This design was run with modified .lib files in place of the original ASAP7 PDK's. Gate delays, capacitances and power were changed (see the excerpt below), so these are not the results of the original ASAP7. The PDK's .lef, .gds and wire RC files are unchanged.

--- config.mk ---
export PLATFORM = asap7
export DESIGN_NAME = seq_adder_ctrl_sv_flat
export DESIGN_NICKNAME = d
export VERILOG_FILES = /design/src/rtl/seq_adder_ctrl_sv_pkg.sv /design/src/rtl/seq_adder_ctrl_sv_if.sv /design/src/rtl/seq_adder_ctrl_sv_adder.sv /design/src/rtl/seq_adder_ctrl_sv.sv /design/src/flat_wrapper.sv
export SDC_FILE = /design/constraint.sdc
export NUM_CORES = 1
export LEC_CHECK = 0
export BUFFER_PORTS_ARGS = -buffer_cell BUFx2_ASAP7_75t_R
export CAP_MARGIN = 20
export CORE_MARGIN = 0.75
export CORE_UTILIZATION = 57
export CORNER = TC
export CTS_BUF_LIST = BUFx8_ASAP7_75t_R
export CTS_CLUSTER_DIAMETER = 20
export DETAILED_ROUTE_END_ITERATION = 12
export PLACE_DENSITY = 0.82
export SYNTH_ARGS = -nofsm -noshare
export SYNTH_HDL_FRONTEND = slang
export SYNTH_SLANG_ARGS = --single-unit
export TC_NLDM_LIB_FILES = /design/modified/asap7sc7p5t_AO_RVT_TT_nldm_211120.lib /design/modified/asap7sc7p5t_INVBUF_RVT_TT_nldm_220122.lib /design/modified/asap7sc7p5t_OA_RVT_TT_nldm_211120.lib /design/modified/asap7sc7p5t_SIMPLE_RVT_TT_nldm_211120.lib /design/modified/asap7sc7p5t_SEQ_RVT_TT_nldm_220123.lib
--- constraint.sdc ---
# times in ps, capacitances in fF
create_clock -name clk -period 460 [get_ports clk]
set_clock_uncertainty 10 [all_clocks]
set_input_delay 115 -clock clk [delete_from_list [all_inputs] [get_ports clk]]
set_output_delay 115 -clock clk [all_outputs]
set_load 10 [all_outputs]
--- src/rtl/seq_adder_ctrl_sv_pkg.sv ---
// Shared types and helpers for the chunk-serial adder sequencer.
package seq_adder_pkg;

    typedef enum logic [1:0] {
        IDLE = 2'd0,
        CALC = 2'd1,
        DONE = 2'd2
    } seq_add_st_t;

    // Chunk index width; never narrower than one bit, so N==1 still has a counter.
    function automatic int idx_w(input int n);
        return (n <= 2) ? 1 : $clog2(n);
    endfunction

endpackage

--- src/rtl/seq_adder_ctrl_sv_if.sv ---
// Request/result valid-ready bundle between a source/sink and the adder sequencer.
interface seq_adder_ctrl_sv_if #(
    parameter int W = 32,
    parameter int N = 4
);
    logic             req_valid;
    logic             req_ready;
    logic [N*W-1:0]   req_a;
    logic [N*W-1:0]   req_b;
    logic             req_c_in;
    logic             res_valid;
    logic             res_ready;
    logic [N*W-1:0]   res_sum;
    logic             res_c_out;

    modport master (
        output req_valid, req_a, req_b, req_c_in, res_ready,
        input  req_ready, res_valid, res_sum, res_c_out
    );

    modport slave (
        input  req_valid, req_a, req_b, req_c_in, res_ready,
        output req_ready, res_valid, res_sum, res_c_out
    );
endinterface

--- src/rtl/seq_adder_ctrl_sv_adder.sv ---
// W-bit carry-in/carry-out adder; the only arithmetic datapath of the sequencer.
module simple_adder_sv #(
    parameter int W = 32
) (
    input  logic [W-1:0] a,
    input  logic [W-1:0] b,
    input  logic         c_in,
    output logic [W-1:0] sum,
    output logic         c_out
);
    assign {c_out, sum} = {1'b0, a} + {1'b0, b} + {{W{1'b0}}, c_in};
endmodule

--- src/rtl/seq_adder_ctrl_sv.sv ---
// Adds two N*W-bit operands one W-bit chunk per cycle, LSB chunk first, through
// a single simple_adder_sv, with the inter-chunk carry held in a register.
//
// state | meaning
// IDLE  | req_ready high, waiting for a request; last result held
// CALC  | one chunk added per cycle, idx counts chunks 0..N-1
// DONE  | res_valid high, result stable until res_ready
module seq_adder_ctrl_sv
    import seq_adder_pkg::*;
#(
    parameter int W = 32,
    parameter int N = 4
) (
    input logic                clk,
    input logic                resetn,
    seq_adder_ctrl_sv_if.slave bus
);
    localparam int                NW       = N * W;
    localparam int                IDX_W    = idx_w(N);
    localparam logic [IDX_W-1:0]  IDX_LAST = IDX_W'(N - 1);

    seq_add_st_t       state;
    logic [IDX_W-1:0]  idx;
    logic              carry;
    logic [NW-1:0]     a_sr;
    logic [NW-1:0]     b_sr;
    logic [NW-1:0]     sum_q;
    logic              c_out_q;
    logic              req_ready_q;
    logic              res_valid_q;

    logic [W-1:0]      add_sum;
    logic              add_co;
    logic [NW-1:0]     sum_next;

    simple_adder_sv #(.W(W)) u_add (
        .a     (a_sr[W-1:0]),
        .b     (b_sr[W-1:0]),
        .c_in  (carry),
        .sum   (add_sum),
        .c_out (add_co)
    );

    // New chunk enters at the MSB end; after N shifts chunk 0 sits at the bottom.
    assign sum_next = NW'({add_sum, sum_q} >> W);

    always_ff @(posedge clk) begin
        if (!resetn) begin
            state       <= IDLE;
            idx         <= '0;
            carry       <= 1'b0;
            a_sr        <= '0;
            b_sr        <= '0;
            sum_q       <= '0;
            c_out_q     <= 1'b0;
            req_ready_q <= 1'b1;
            res_valid_q <= 1'b0;
        end else begin
            case (state)
                IDLE: begin
                    if (bus.req_valid) begin
                        a_sr        <= bus.req_a;
                        b_sr        <= bus.req_b;
                        carry       <= bus.req_c_in;
                        idx         <= '0;
                        req_ready_q <= 1'b0;
                        state       <= CALC;
                    end
                end
                CALC: begin
                    sum_q <= sum_next;
                    carry <= add_co;
                    a_sr  <= a_sr >> W;
                    b_sr  <= b_sr >> W;
                    idx   <= idx + 1'b1;
                    if (idx == IDX_LAST) begin
                        idx         <= '0;
                        c_out_q     <= add_co;
                        res_valid_q <= 1'b1;
                        state       <= DONE;
                    end
                end
                DONE: begin
                    if (bus.res_ready) begin
                        res_valid_q <= 1'b0;
                        req_ready_q <= 1'b1;
                        state       <= IDLE;
                    end
                end
                default: begin
                    res_valid_q <= 1'b0;
                    req_ready_q <= 1'b1;
                    state       <= IDLE;
                end
            endcase
        end
    end

    assign bus.req_ready = req_ready_q;
    assign bus.res_valid = res_valid_q;
    assign bus.res_sum   = sum_q;
    assign bus.res_c_out = c_out_q;

endmodule
--- src/flat_wrapper.sv ---
// flat-port wrapper written by rule: the top's interface ports become plain ports
module seq_adder_ctrl_sv_flat import seq_adder_pkg::*;
#(
    parameter int W = 32,
    parameter int N = 4
)
  (clk, resetn, bus_req_valid, bus_req_a, bus_req_b, bus_req_c_in, bus_res_ready, bus_req_ready, bus_res_valid, bus_res_sum, bus_res_c_out);
  seq_adder_ctrl_sv_if #(.W(W), .N(N)) bus_i ();
  input logic clk;
  input logic resetn;
  input wire logic [$bits(bus_i.req_valid)-1:0] bus_req_valid;
  input wire logic [$bits(bus_i.req_a)-1:0] bus_req_a;
  input wire logic [$bits(bus_i.req_b)-1:0] bus_req_b;
  input wire logic [$bits(bus_i.req_c_in)-1:0] bus_req_c_in;
  input wire logic [$bits(bus_i.res_ready)-1:0] bus_res_ready;
  output wire logic [$bits(bus_i.req_ready)-1:0] bus_req_ready;
  output wire logic [$bits(bus_i.res_valid)-1:0] bus_res_valid;
  output wire logic [$bits(bus_i.res_sum)-1:0] bus_res_sum;
  output wire logic [$bits(bus_i.res_c_out)-1:0] bus_res_c_out;
  assign bus_i.req_valid = bus_req_valid;
  assign bus_i.req_a = bus_req_a;
  assign bus_i.req_b = bus_req_b;
  assign bus_i.req_c_in = bus_req_c_in;
  assign bus_i.res_ready = bus_res_ready;
  assign bus_req_ready = bus_i.req_ready;
  assign bus_res_valid = bus_i.res_valid;
  assign bus_res_sum = bus_i.res_sum;
  assign bus_res_c_out = bus_i.res_c_out;
  seq_adder_ctrl_sv #(.W(W), .N(N)) u_core (.clk(clk), .resetn(resetn), .bus(bus_i));
endmodule
--- asap7_excerpts/config.mk ---
# Some lines of asap7/config.mk
# The design's config.mk overrides what is set with ?=.
export DONT_USE_CELLS          = *x1p*_ASAP7* *xp*_ASAP7*
export DONT_USE_CELLS          += SDF* ICG*
export IO_PLACER_H             ?= M4
export IO_PLACER_V             ?= M5
export PLACE_DENSITY ?= 0.60
export MIN_ROUTING_LAYER       ?= M2
export MIN_CLK_ROUTING_LAYER   ?= M4
export MAX_ROUTING_LAYER       ?= M7
--- asap7_excerpts/tech.lef ---
# Some lines of asap7/lef/asap7_tech_1x_201209.lef
LAYER M2
  TYPE ROUTING ;
  DIRECTION HORIZONTAL ;
  WIDTH 0.018 ;
  PITCH 0.045 0.036 ;
END M2
LAYER M3
  TYPE ROUTING ;
  DIRECTION VERTICAL ;
  PITCH 0.036 ;
  WIDTH 0.018 ;
END M3
LAYER M4
  TYPE ROUTING ;
  DIRECTION HORIZONTAL ;
  PITCH 0.048 ;
  WIDTH 0.024 ;
END M4
LAYER M5
  TYPE ROUTING ;
  DIRECTION VERTICAL ;
  PITCH 0.048 ;
  WIDTH 0.024 ;
END M5
LAYER M6
  TYPE ROUTING ;
  DIRECTION HORIZONTAL ;
  PITCH 0.064 ;
  WIDTH 0.032 ;
END M6
LAYER M7
  TYPE ROUTING ;
  DIRECTION VERTICAL ;
  PITCH 0.064 ;
  WIDTH 0.032 ;
  TYPE ROUTING ;
  DIRECTION VERTICAL ;
END M7
# Some lines of asap7/lef/asap7sc7p5t_28_R_1x_220121a.lef
SITE asap7sc7p5t
  CLASS CORE ;
  SIZE 0.054 BY 0.270 ;
END asap7sc7p5t
--- asap7_excerpts/setRC.tcl ---
# Some lines of asap7/setRC.tcl
# kohm/um and fF/um, for estimates until the routed wires are extracted.
set_layer_rc -layer M2 -resistance 4.62311E-02 -capacitance 1.84542E-01
set_layer_rc -layer M3 -resistance 3.63251E-02 -capacitance 1.53955E-01
set_layer_rc -layer M4 -resistance 2.03083E-02 -capacitance 1.89434E-01
set_layer_rc -layer M5 -resistance 1.93005E-02 -capacitance 1.71593E-01
set_layer_rc -layer M6 -resistance 1.18619E-02 -capacitance 1.76146E-01
set_layer_rc -layer M7 -resistance 1.25311E-02 -capacitance 1.47030E-01
set_wire_rc -signal -resistance 3.23151E-02 -capacitance 1.73323E-01
set_wire_rc -clock -resistance 5.13971E-02 -capacitance 1.44549E-01
--- asap7_excerpts/modified/cells.lib ---
/* Modified .lib (not the original ASAP7 values) */
/* Excerpt of the modified library that the flow read. It holds, for a selection of cell families,
   the type with the most instances after synthesis. It also covers part of the worst setup path
   after layout. Delay tables are given for some arcs of that path, cut to the rows and columns near
   its slews and loads. Further tables are examples, with their first few index points only. All
   files have the units and conditions of the first. Everything else is left out. */
/* /design/modified/asap7sc7p5t_AO_RVT_TT_nldm_211120.lib (modified) */
library (asap7sc7p5t_AO_RVT_TT_nldm_211120) {
  delay_model : table_lookup;
  capacitive_load_unit (1,ff);
  leakage_power_unit : "1pW";
  time_unit : "1ps";
  voltage_unit : "1V";
  nom_voltage : 0.7;
  lu_table_template (delay_template_7x7_x1) {
    variable_1 : input_net_transition;
    variable_2 : total_output_net_capacitance;
  }
  power_lut_template (power_template_7x7_x1) {
    variable_1 : input_transition_time;
    variable_2 : total_output_net_capacitance;
  }
  cell (AO21x1_ASAP7_75t_R) {
    area : 0.08748;
    leakage_power () {
      value : 137.106;
    }
    pin (Y) {
      direction : output;
      function : "(A1 * A2) + (B)";
      timing () {
        related_pin : "A2";
        timing_sense : positive_unate;
        timing_type : combinational;
        cell_fall (delay_template_7x7_x1) {
          index_1 ("160, 320");
          index_2 ("1.44, 2.88");
          values ( \
            "39.4328, 44.0544", \
            "50.6698, 55.7145" \
          );
        }
      }
      internal_power () {
        related_pin : "B";
        when : "(!A1 * !A2)";
        rise_power (power_template_7x7_x1) {
          index_1 ("5, 10");
          index_2 ("0.72, 1.44, 2.88");
          values ( \
            "0.104104, 0.10828, 0.111698", \
            "0.0998194, 0.103759, 0.107303" \
          );
        }
      }
    }
    pin (A1) {
      direction : input;
      capacitance : 0.750634;
    }
    pin (A2) {
      direction : input;
      capacitance : 0.769527;
    }
    pin (B) {
      direction : input;
      capacitance : 0.770495;
    }
  }
}
/* /design/modified/asap7sc7p5t_INVBUF_RVT_TT_nldm_220122.lib (modified) */
library (asap7sc7p5t_INVBUF_RVT_TT_nldm_211120) {
  lu_table_template (delay_template_7x7_x1) {
    variable_1 : input_net_transition;
    variable_2 : total_output_net_capacitance;
  }
  cell (BUFx24_ASAP7_75t_R) {
    area : 0.4374;
    pin (Y) {
      direction : output;
      function : "A";
      timing () {
        related_pin : "A";
        timing_sense : positive_unate;
        timing_type : combinational;
        cell_fall (delay_template_7x7_x1) {
          index_1 ("5, 10, 20, 40, 80");
          index_2 ("23.04, 46.08, 92.16, 184.32, 368.64, 737.28");
          values ( \
            "15.4704, 18.3688, 23.39, 32.6602, 50.6784, 86.4909", \
            "16.5268, 19.4037, 24.4031, 33.7051, 51.7041, 87.5644", \
            "18.5219, 21.4198, 26.4473, 35.7152, 53.7412, 89.5552", \
            "22.6148, 25.5179, 30.5519, 39.7881, 57.7931, 93.595", \
            "29.0905, 32.1012, 37.1977, 46.5368, 64.5641, 100.381" \
          );
        }
      }
    }
    pin (A) {
      direction : input;
      capacitance : 2.7498;
    }
  }
  cell (BUFx2_ASAP7_75t_R) {
    area : 0.0729;
    leakage_power () {
      value : 230.56;
    }
    pin (Y) {
      direction : output;
      function : "A";
    }
    pin (A) {
      direction : input;
      capacitance : 0.625106;
    }
  }
  cell (BUFx3_ASAP7_75t_R) {
    area : 0.08748;
    pin (Y) {
      direction : output;
      function : "A";
      timing () {
        related_pin : "A";
        timing_sense : positive_unate;
        timing_type : combinational;
        cell_rise (delay_template_7x7_x1) {
          index_1 ("10, 20");
          index_2 ("23.04, 46.08, 92.16");
          values ( \
            "26.3021, 43.404, 77.5387", \
            "28.0718, 45.1756, 79.3066" \
          );
        }
      }
    }
    pin (A) {
      direction : input;
      capacitance : 0.73662;
    }
  }
  cell (INVx1_ASAP7_75t_R) {
    area : 0.04374;
    leakage_power () {
      value : 60.3674;
    }
    pin (Y) {
      direction : output;
      function : "!A";
    }
    pin (A) {
      direction : input;
      capacitance : 0.644725;
    }
  }
  cell (INVx4_ASAP7_75t_R) {
    area : 0.08748;
    pin (Y) {
      direction : output;
      function : "!A";
      timing () {
        related_pin : "A";
        timing_sense : negative_unate;
        timing_type : combinational;
        cell_rise (delay_template_7x7_x1) {
          index_1 ("20, 40, 80");
          index_2 ("2.88, 5.76");
          values ( \
            "11.9215, 15.9961", \
            "16.0116, 21.621", \
            "21.5422, 29.23" \
          );
        }
      }
    }
    pin (A) {
      direction : input;
      capacitance : 2.42991;
    }
  }
}
/* /design/modified/asap7sc7p5t_OA_RVT_TT_nldm_211120.lib (modified) */
library (asap7sc7p5t_OA_RVT_TT_nldm_211120) {
  lu_table_template (delay_template_7x7_x1) {
    variable_1 : input_net_transition;
    variable_2 : total_output_net_capacitance;
  }
  power_lut_template (power_template_7x7_x1) {
    variable_1 : input_transition_time;
    variable_2 : total_output_net_capacitance;
  }
  cell (OA211x2_ASAP7_75t_R) {
    area : 0.11664;
    leakage_power () {
      value : 253.514;
    }
    pin (Y) {
      direction : output;
      function : "(A1 * B * C) + (A2 * B * C)";
      timing () {
        related_pin : "A2";
        timing_sense : positive_unate;
        timing_type : combinational;
        cell_fall (delay_template_7x7_x1) {
          index_1 ("20, 40");
          index_2 ("1.44, 2.88, 5.76");
          values ( \
            "37.9411, 42.1326, 48.867", \
            "45.0012, 49.1408, 55.878" \
          );
        }
      }
      internal_power () {
        related_pin : "C";
        when : "(!A1 * A2 * B)";
        rise_power (power_template_7x7_x1) {
          index_1 ("5, 10");
          index_2 ("1.44, 2.88, 5.76");
          values ( \
            "0.202521, 0.209173, 0.217672", \
            "0.200399, 0.207201, 0.216285" \
          );
        }
      }
    }
    pin (A1) {
      direction : input;
      capacitance : 0.502735;
    }
    pin (A2) {
      direction : input;
      capacitance : 0.532415;
    }
    pin (B) {
      direction : input;
      capacitance : 0.405626;
    }
    pin (C) {
      direction : input;
      capacitance : 0.416588;
    }
  }
}
/* /design/modified/asap7sc7p5t_SIMPLE_RVT_TT_nldm_211120.lib (modified) */
library (asap7sc7p5t_SIMPLE_RVT_TT_nldm_211120) {
  lu_table_template (delay_template_7x7_x1) {
    variable_1 : input_net_transition;
    variable_2 : total_output_net_capacitance;
  }
  cell (AND2x2_ASAP7_75t_R) {
    area : 0.08748;
    leakage_power () {
      value : 221.683;
    }
    pin (Y) {
      direction : output;
      function : "(A * B)";
      timing () {
        related_pin : "A";
        timing_sense : positive_unate;
        timing_type : combinational;
        cell_rise (delay_template_7x7_x1) {
          index_1 ("5, 10, 20");
          index_2 ("1.44, 2.88, 5.76");
          values ( \
            "15.8935, 18.8242, 23.9161", \
            "16.8842, 19.8061, 24.9176", \
            "18.7724, 21.6893, 26.7878" \
          );
        }
      }
    }
    pin (A) {
      direction : input;
      capacitance : 0.560658;
    }
    pin (B) {
      direction : input;
      capacitance : 0.610534;
    }
  }
  cell (MAJx2_ASAP7_75t_R) {
    area : 0.13122;
    leakage_power () {
      value : 259.566;
    }
    pin (Y) {
      direction : output;
      function : "(A * B) + (A * C) + (B * C)";
      timing () {
        related_pin : "A";
        timing_sense : positive_unate;
        timing_type : combinational;
        cell_rise (delay_template_7x7_x1) {
          index_1 ("5, 10");
          index_2 ("1.44, 2.88");
          values ( \
            "13.9562, 16.4326", \
            "14.9062, 17.3777" \
          );
        }
      }
    }
    pin (A) {
      direction : input;
      capacitance : 0.86057;
    }
    pin (B) {
      direction : input;
      capacitance : 1.6239;
    }
    pin (C) {
      direction : input;
      capacitance : 1.38097;
    }
  }
  cell (NAND2x1_ASAP7_75t_R) {
    area : 0.08748;
    leakage_power () {
      value : 114.044;
    }
    pin (Y) {
      direction : output;
      function : "(!A) + (!B)";
      timing () {
        related_pin : "B";
        timing_sense : negative_unate;
        timing_type : combinational;
        cell_fall (delay_template_7x7_x1) {
          index_1 ("80, 160, 320");
          index_2 ("5.76, 11.52, 23.04");
          values ( \
            "27.1222, 39.5691, 60.1265", \
            "35.474, 51.9492, 77.1593", \
            "45.4959, 68.418, 101.873" \
          );
        }
      }
    }
    pin (A) {
      direction : input;
      capacitance : 1.26743;
    }
    pin (B) {
      direction : input;
      capacitance : 1.26762;
    }
  }
  cell (NOR2x1_ASAP7_75t_R) {
    area : 0.08748;
    leakage_power () {
      value : 150.175;
    }
    pin (Y) {
      direction : output;
      function : "(!A * !B)";
      timing () {
        related_pin : "A";
        timing_sense : negative_unate;
        timing_type : combinational;
        cell_rise (delay_template_7x7_x1) {
          index_1 ("5, 10, 20");
          index_2 ("0.72, 1.44, 2.88");
          values ( \
            "6.45732, 8.40936, 12.2549", \
            "7.50346, 9.4709, 13.3364", \
            "9.16443, 11.3537, 15.24" \
          );
        }
      }
    }
    pin (A) {
      direction : input;
      capacitance : 1.20163;
    }
    pin (B) {
      direction : input;
      capacitance : 1.22062;
    }
  }
  cell (OR2x2_ASAP7_75t_R) {
    area : 0.08748;
    leakage_power () {
      value : 342.424;
    }
    pin (Y) {
      direction : output;
      function : "(A) + (B)";
      timing () {
        related_pin : "A";
        timing_sense : positive_unate;
        timing_type : combinational;
        cell_rise (delay_template_7x7_x1) {
          index_1 ("5, 10, 20");
          index_2 ("1.44, 2.88, 5.76");
          values ( \
            "12.5224, 14.8057, 18.8904", \
            "13.7164, 16.0105, 20.0971", \
            "15.9954, 18.26, 22.3448" \
          );
        }
      }
    }
    pin (A) {
      direction : input;
      capacitance : 0.577657;
    }
    pin (B) {
      direction : input;
      capacitance : 0.593671;
    }
  }
  cell (XOR2x2_ASAP7_75t_R) {
    area : 0.16038;
    leakage_power () {
      value : 413.98;
    }
    pin (Y) {
      direction : output;
      function : "(A * !B) + (!A * B)";
      timing () {
        related_pin : "A";
        timing_sense : positive_unate;
        timing_type : combinational;
        when : "!B";
        cell_rise (delay_template_7x7_x1) {
          index_1 ("5, 10, 20");
          index_2 ("1.44, 2.88");
          values ( \
            "13.8864, 16.2415", \
            "14.6136, 16.967", \
            "15.962, 18.3044" \
          );
        }
      }
    }
    pin (A) {
      direction : input;
      capacitance : 1.04975;
    }
    pin (B) {
      direction : input;
      capacitance : 1.10812;
    }
  }
}
/* /design/modified/asap7sc7p5t_SEQ_RVT_TT_nldm_220123.lib (modified) */
library (asap7sc7p5t_SEQ_RVT_TT_nldm_220123) {
  lu_table_template (delay_template_7x7) {
    variable_1 : input_net_transition;
    variable_2 : total_output_net_capacitance;
  }
  power_lut_template (passive_power_template_7x1) {
    variable_1 : input_transition_time;
  }
  cell (DFFHQNx1_ASAP7_75t_R) {
    area : 0.2916;
    leakage_power () {
      value : 422.716;
    }
    pin (QN) {
      direction : output;
      function : "IQN";
      timing () {
        related_pin : "CLK";
        timing_sense : non_unate;
        timing_type : rising_edge;
        cell_fall (delay_template_7x7) {
          index_1 ("5, 10, 20");
          index_2 ("2.88, 5.76");
          values ( \
            "33.5986, 40.6816", \
            "34.5894, 41.6726", \
            "36.454, 43.5389" \
          );
        }
      }
    }
    pin (CLK) {
      direction : input;
      capacitance : 0.469989;
      internal_power () {
        when : "(!D * !QN)";
        fall_power (passive_power_template_7x1) {
          index_1 ("5, 10");
          values ( \
            "0.900924, 0.895536" \
          );
        }
      }
    }
    pin (D) {
      direction : input;
      capacitance : 0.553234;
    }
    ff (IQN,IQNN) {
      clocked_on : "CLK";
      next_state : "!D";
    }
  }
}
# results with the modified .lib
Yosys cells after proc, flatten, opt, wreduce, memory -nomap -nowiden
Index checks and enable logic that the tools add are counted.
Operators by class
  bitwise operators: 2
  multiplexer cells: 19
  reductions and logical operators: 7
  equality and inequality tests: 6
  add/subtract/negate cells: 3
Operators by type and width (number)
  128-bit case mux with 2 select lines: 2
  128-bit two-way mux: 2
  32-bit by 32-bit adder with 33-bit output: 1
  33-bit by 1-bit adder with 33-bit output: 1
  2-bit two-way mux: 5
  3-bit AND reduction: 3
  1-bit case mux with 3 select lines: 2
  2-bit case mux with 3 select lines: 1
  1-bit two-way mux: 5
  2-bit equality test, second input constant: 2
  2-bit inequality test, second input constant: 2
  2-bit case mux with 2 select lines: 1
  2-bit AND reduction: 2
  2-bit by 1-bit adder with 2-bit output, second input constant: 1
  2-bit by 1-bit equality test with 1-bit output, second input constant: 1
  2-bit zero test: 1
  2-bit by 1-bit inequality test with 1-bit output, second input constant: 1
  1-bit inverter: 2
  1-bit case mux with 2 select lines: 1
  2-bit nonzero test: 1
Word-level totals
  word-level logic and storage cells: 46
  output and inout port bits: 131
  register bits after elaboration: 392

Logic depth before layout (Yosys ltp)
  depth in word-level cells: 3
  gate-level depth with buffers: 12

By module
Synthesis repeated with hierarchy kept, for this count alone.
Unflattened totals
  cells, all modules: 2158
  area total of the unflattened synthesis: 288.261 um^2
By module, submodules not included
  seq_adder_ctrl_sv: area each 256.856 um^2, instances 1, cells an instance 1889
  simple_adder_sv: area each 31.405 um^2, instances 1, cells an instance 269

Least setup slack after synthesis
Ideal clock, no wire load.
  kind: register -> register
  start point: reg u_core.a_sr[0]
  end point: reg u_core.sum_q[122], in the netlist u_core.bus.res_sum[122]
  stages on the path, launching flop included: 13
  library setup time: 2.9 ps
  period minus slack after synthesis: 314.2 ps
  data arrival time: 301.3 ps
  path slack: 145.8 ps
  cell sequence: DFFHQNx1 -> INVx1 -> FAx1 -> INVx1 -> FAx1 -> MAJx2 -> MAJx2 -> OR3x1 -> AO21x1 -> AND2x4 -> OA31x2 -> OA21x2 -> AO211x2
On the way
  longest elaborated chain between the ends: 2
RTL lines
  start: declaration: line seq_adder_ctrl_sv.sv:25  | logic [NW-1:0] a_sr;
  start signal: assignment: line seq_adder_ctrl_sv.sv:62  | a_sr <= bus.req_a;
  start signal: assignment: line seq_adder_ctrl_sv.sv:73  | a_sr <= a_sr >> W;
  32-bit by 32-bit adder with 33-bit output: line seq_adder_ctrl_sv_adder.sv:11  | assign {c_out, sum} = {1'b0, a} + {1'b0, b} + {{W{1'b0}}, c_in};
  33-bit by 1-bit adder with 33-bit output: line seq_adder_ctrl_sv_adder.sv:11
  end signal: assignment: line seq_adder_ctrl_sv.sv:71  | sum_q <= sum_next;
  end: declaration: line seq_adder_ctrl_sv.sv:27  | logic [NW-1:0] sum_q;
No other way between the ends.
A chain may end at the register's enable or synchronous reset.

Worst setup path in the final report
  start point: reg u_core.state[0]
  end point: reg u_core.a_sr[82]
On the way
  longest elaborated chain between the ends: 3
  elaborated cells between the ends (all ways): 6
  those cells by class: eq/ne (2); mux (1); reduce/logical (3)
RTL lines
  start: declaration: line seq_adder_ctrl_sv.sv:22  | seq_add_st_t state;
  start signal: assignment: line seq_adder_ctrl_sv.sv:49  | state <= IDLE;
  start signal: assignment: line seq_adder_ctrl_sv.sv:67  | state <= CALC;
  start signal: assignment: line seq_adder_ctrl_sv.sv:80  | state <= DONE;
  2-bit by 1-bit equality test with 1-bit output / 2-bit zero test (equally long branches): line seq_adder_ctrl_sv.sv:59  | case (state)
  2-bit nonzero test (no source line) / 2-bit inequality test (equally long branches)
  2-bit AND reduction (no source line)
Several ways; a longest one is shown, not always the timed one.

The excerpt's cells in the synthesized netlist
Cells by type
  DFFHQNx1: number 392, total area 114.307 um^2
  AO21x1: number 324, total area 28.344 um^2
  OA211x2: number 317, total area 36.975 um^2
  NAND2x1: number 232, total area 20.295 um^2
  INVx1: number 215, total area 9.404 um^2
  BUFx2: number 196, total area 14.288 um^2
  NOR2x1: number 138, total area 12.072 um^2
  AND2x2: number 91, total area 7.961 um^2
  XOR2x2: number 33, total area 5.293 um^2
  MAJx2: number 31, total area 4.068 um^2
  OR2x2: number 23, total area 2.012 um^2
  BUFx3: number 1, total area 0.087 um^2
  types not in the excerpt (30): number 277, total area 33.067 um^2
  total: number 2270, total area 288.174 um^2

Slew, load and delay along the final worst setup path
Loads are pin plus wire capacitance. Wire resistance can move a delay away from a plain table lookup.
Start of the path
  kind: register -> register
  clock arrival at the launching flip-flop: 47.8 ps
Arc by arc
  DFFHQNx1: arc CLK to QN, transitions rise to fall, input wire delay 0.0 ps, input slew 9.8 ps, load 5.51 fF, cell delay 40.8 ps
  INVx4: arc A to Y, transitions fall to rise, input wire delay 0.5 ps, input slew 30.6 ps, load 2.30 fF, cell delay 13.1 ps
  BUFx3: arc A to Y, transitions rise to rise, input wire delay 0.1 ps, input slew 14.1 ps, load 57.76 fF, cell delay 27.8 ps
  NAND2x1: arc B to Y, transitions rise to fall, input wire delay 6.7 ps, input slew 111.9 ps, load 6.65 fF, cell delay 32.4 ps
  BUFx24: arc A to Y, transitions fall to fall, input wire delay 0.5 ps, input slew 42.3 ps, load 3.05 fF, cell delay 20.4 ps
  BUFx24: arc A to Y, transitions fall to fall, input wire delay 0.4 ps, input slew 5.7 ps, load 200.49 fF, cell delay 16.9 ps
  AO21x1: arc A2 to Y, transitions fall to fall, input wire delay 293.9 ps, input slew 929.4 ps, load 1.51 fF, cell delay 93.7 ps
  OA211x2: arc A2 to Y, transitions fall to fall, input wire delay 0.3 ps, input slew 26.6 ps, load 0.79 fF, cell delay 38.4 ps
End of the path
  data arrival time: 633.9 ps
  data required time: 491.9 ps
  path slack: -141.9 ps

# results with the modified .lib
==> metrics.yaml <==
clock_tree:
  insertion_delay_ps: 48
  cts-root-buf: "BUFx8"
  htree_levels: 2
  cts_tree: "built"
  cts.sinks: 392
  ctsHoldBuffers: 0
  cts_buffers: 41
  clk_pin_slew_worst_paths_ps: 10
  clockBufferDepth: 3
  post-cts-setup-buffer-count: 0
  cts-resized-gates: 0
drt:
  ant_nets: 0
  drc: 0
  wl_per_cell_um: 2.29
  wl_m4_um: 723
  drt-vias-per-instance: 7.68
  wl_m3_mm: 2.78
  via_count: 20843
  wl_m2_mm: 2.40
  dr.first_iter.drc_count: 719
  first_pass_iters: 4
  wl_mm: 6.22
critical_path:
  r2r_end: "u_core.a_sr[82]"
  cp_data_required_time_ps: 492
  crit_path_end_kind: "register"
  worstSetupStartpointType: "register"
  worstPathArrival_ps: 634
  rrSetupSlack_ps: -142
  r2r_cells: 7
  r2r_start: "u_core.state[0]"
  crit_fanout: 224
  crit_type: "register to register"
global_route:
  grt.total_usage_pct: 12.7
  grt_max_degree: 225
  grt_pass1_wl_mm: 9.63
  gr-total-overflow: 0
  grt_pass1_vias: 18929
final_layout:
  fillCellCount: 2524
  fin_nets: 2787
  syn2layout_area_growth_pct: 10.9
  drive_gt1_share_pct: 40.7
  antenna_cells: 0
status:
  status: "finished, violations left"
  violations: "slew limit, setup timing"
sta:
  drv_slew: 257
  setup_tns_ps: -9774
  worst_slack_ps: -142
  rsz0062_at_grt: "false"
  max_slew_margin_pct: -193
  holdWs_ps: 32.7
  fmax_mhz: 1660
  hold_viol: 0
  setup_viol: 92
  tightest_slew_ps: 936
  finalCriticalPeriod_ps: 602
  post-route-period-util_pct: 131
floorplanning:
  fp.dieH_um: 24.0
  die_w_um: 24.0
  die_area_um2: 575
  start_util_pct: 57.2
  ios: 392
  rows: 83
  core_um2: 503
synth:
  synth_cell_types: 42
  synth-seq-cells: 392
  syn_nets: 2533
  yosysSeqAreaShare_pct: 39.7
  syn_avg_cell_area_um2: 0.127
  yosysWarnings: 1
  syn_area_um2: 288
  syn_inst: 2270
place:
  numPortBuffers: 391
  place.gp.congestion: 0.586
  place_ws_ps: 129
  dp_hpwl_mm: 4.45
hold_path:
  hp-class: "register to register"
  whs_path_depth: 2
  hold_end: "u_core.carry"
  worstHoldStart: "u_core.carry"
job:
  cap_violations: 0
pwr:
  p_leak_uw: 0.446
  power_density_mw_per_mm2: 10900
  ir_drop_v: 0.00425
[per-stage QoR]
stage / total power [uW] / cells / instance area, um^2 / util (%)
after floorplan: 2550 / 2270 / 288 / -
after global placement: 2660 / 2645 / 310 / 61.5
after detailed placement: 2670 / 2645 / 310 / 61.5
after CTS: 3460 / 2712 / 319 / 63.3
after global routing: 3540 / 2714 / 320 / 63.5
final: 3470 / 2714 / 320 / 63.5
[sequential cells by signal, indices dropped and copies added, names as in the netlist, 2 cells and up]
signal,cells
u_core.bus.res_sum,128
u_core.state,2
u_core.idx,2
u_core.a_sr,128
u_core.b_sr,128
[worst max-delay path, stage by stage, from the launching register on]
cell	delay [ps]
DFFHQNx1	41
INVx4	13
BUFx3	28
NAND2x1	32
BUFx24	20
BUFx24	17
AO21x1	94
OA211x2	38
[layer usage]
metal	up-vias	track usage (%)
M2	10997	30.1
M7	-	0
M6	0	0
M4	268	4.96
M1	8262	-
M3	1312	23.1
M5	4	4.45
[cell type report]
cell class / count / area [um^2] / share of cell area, %
Clock buffer: 46 / 8.05 / 2.52
Clock inverter: 21 / 1.18 / 0.369
Inverter: 215 / 9.45 / 2.96
Multi-Input combinational cell: 1463 / 150 / 46.8
Sequential cell: 392 / 114 / 35.8
Tap cell: 166 / 4.84 / 1.51
Timing Repair Buffer: 411 / 32.1 / 10.1
[cell usage after synthesis, drive strengths merged]
cell type / count / area (um^2)
AND2: 93 / 8.25
NOR3: 2 / 0.321
OA221: 2 / 0.467
OA21: 38 / 3.88
OA31: 3 / 0.656
AND4: 6 / 0.627
AO21: 324 / 28.3
OR4: 5 / 0.510
NAND2: 232 / 20.3
XOR2: 33 / 5.29
NOR2: 138 / 12.1
OAI21: 8 / 0.933
AOI21: 8 / 0.933
OA22: 2 / 0.292
AND5: 1 / 0.117
DFFHQN: 392 / 114
BUF: 200 / 14.8
INV: 215 / 9.40
OA211: 317 / 37.0
OR2: 24 / 2.13
AOI221: 2 / 0.408
XNOR2: 24 / 3.89
NAND3: 1 / 0.160
AO211: 4 / 0.933
AO22: 65 / 8.53
AND3: 75 / 6.58
FA: 2 / 0.408
OAI22: 1 / 0.146
AO32: 2 / 0.233
MAJ: 31 / 4.07
OR3: 13 / 1.14
AOI211: 3 / 0.525
AO221: 4 / 0.598
[placed cells by master, fill, tap and decap left out, types with 3 or more instances in the layout]
master | synthesis | final
AO221x1 | 3 | 3
OA211x2 | 317 | 317
BUFx6f | 1 | 4
BUFx8 | 0 | 46
OR3x1 | 13 | 13
BUFx2 | 196 | 390
BUFx3 | 1 | 8
AO21x1 | 324 | 324
XNOR2x1 | 3 | 3
INVx1 | 215 | 228
OAI21x1 | 8 | 8
AOI211x1 | 3 | 3
OA21x2 | 38 | 38
AO22x1 | 65 | 65
OA31x2 | 3 | 3
OR4x1 | 5 | 5
MAJx2 | 31 | 31
AO211x2 | 4 | 4
AND2x2 | 91 | 91
OR2x2 | 23 | 23
NAND2x1 | 232 | 232
BUFx10 | 0 | 5
AND3x1 | 74 | 74
INVx5 | 0 | 3
XNOR2x2 | 21 | 21
XOR2x2 | 33 | 33
NOR2x1 | 138 | 138
AND4x1 | 5 | 5
BUFx24 | 0 | 3
AOI21x1 | 8 | 8
DFFHQNx1 | 392 | 391
[where the power goes]
part	internal (uW)	total (uW)	leakage, uW	switching, uW
registers	1790	1870	0.163	79.6
logic	384	790	0.263	406
clock network	458	813	0.0197	355
[worst max path at each step]
| stage | start | to | slack, ps | depth (start not counted) |
|---|---|---|---|---|
| after global placement | u_core.a_sr[0] | u_core.bus.res_sum[122] | 133 | 12 |
| after detailed placement | u_core.a_sr[0] | u_core.bus.res_sum[122] | 129 | 12 |
| final | u_core.state[0] | u_core.a_sr[82] | -142 | 7 |
| after CTS | u_core.a_sr[0] | u_core.bus.res_sum[118] | 127 | 12 |
| after global routing | u_core.state[0] | u_core.a_sr[52] | 40 | 8 |
| after floorplan | u_core.a_sr[0] | u_core.bus.res_sum[122] | 146 | 12 |
[cells by family after synthesis]
| kind of cell | count (synthesis) | share of synthesized area, % |
|---|---|---|
| compound gates | 783 | 29.1 |
| xor+xnor | 57 | 3.19 |
| fa+ha+maj | 33 | 1.55 |
| buf+inv | 415 | 8.38 |
| flops | 392 | 39.7 |
| simple gates | 590 | 18.1 |
No activity file was read; power rests on OpenSTA's default activity.
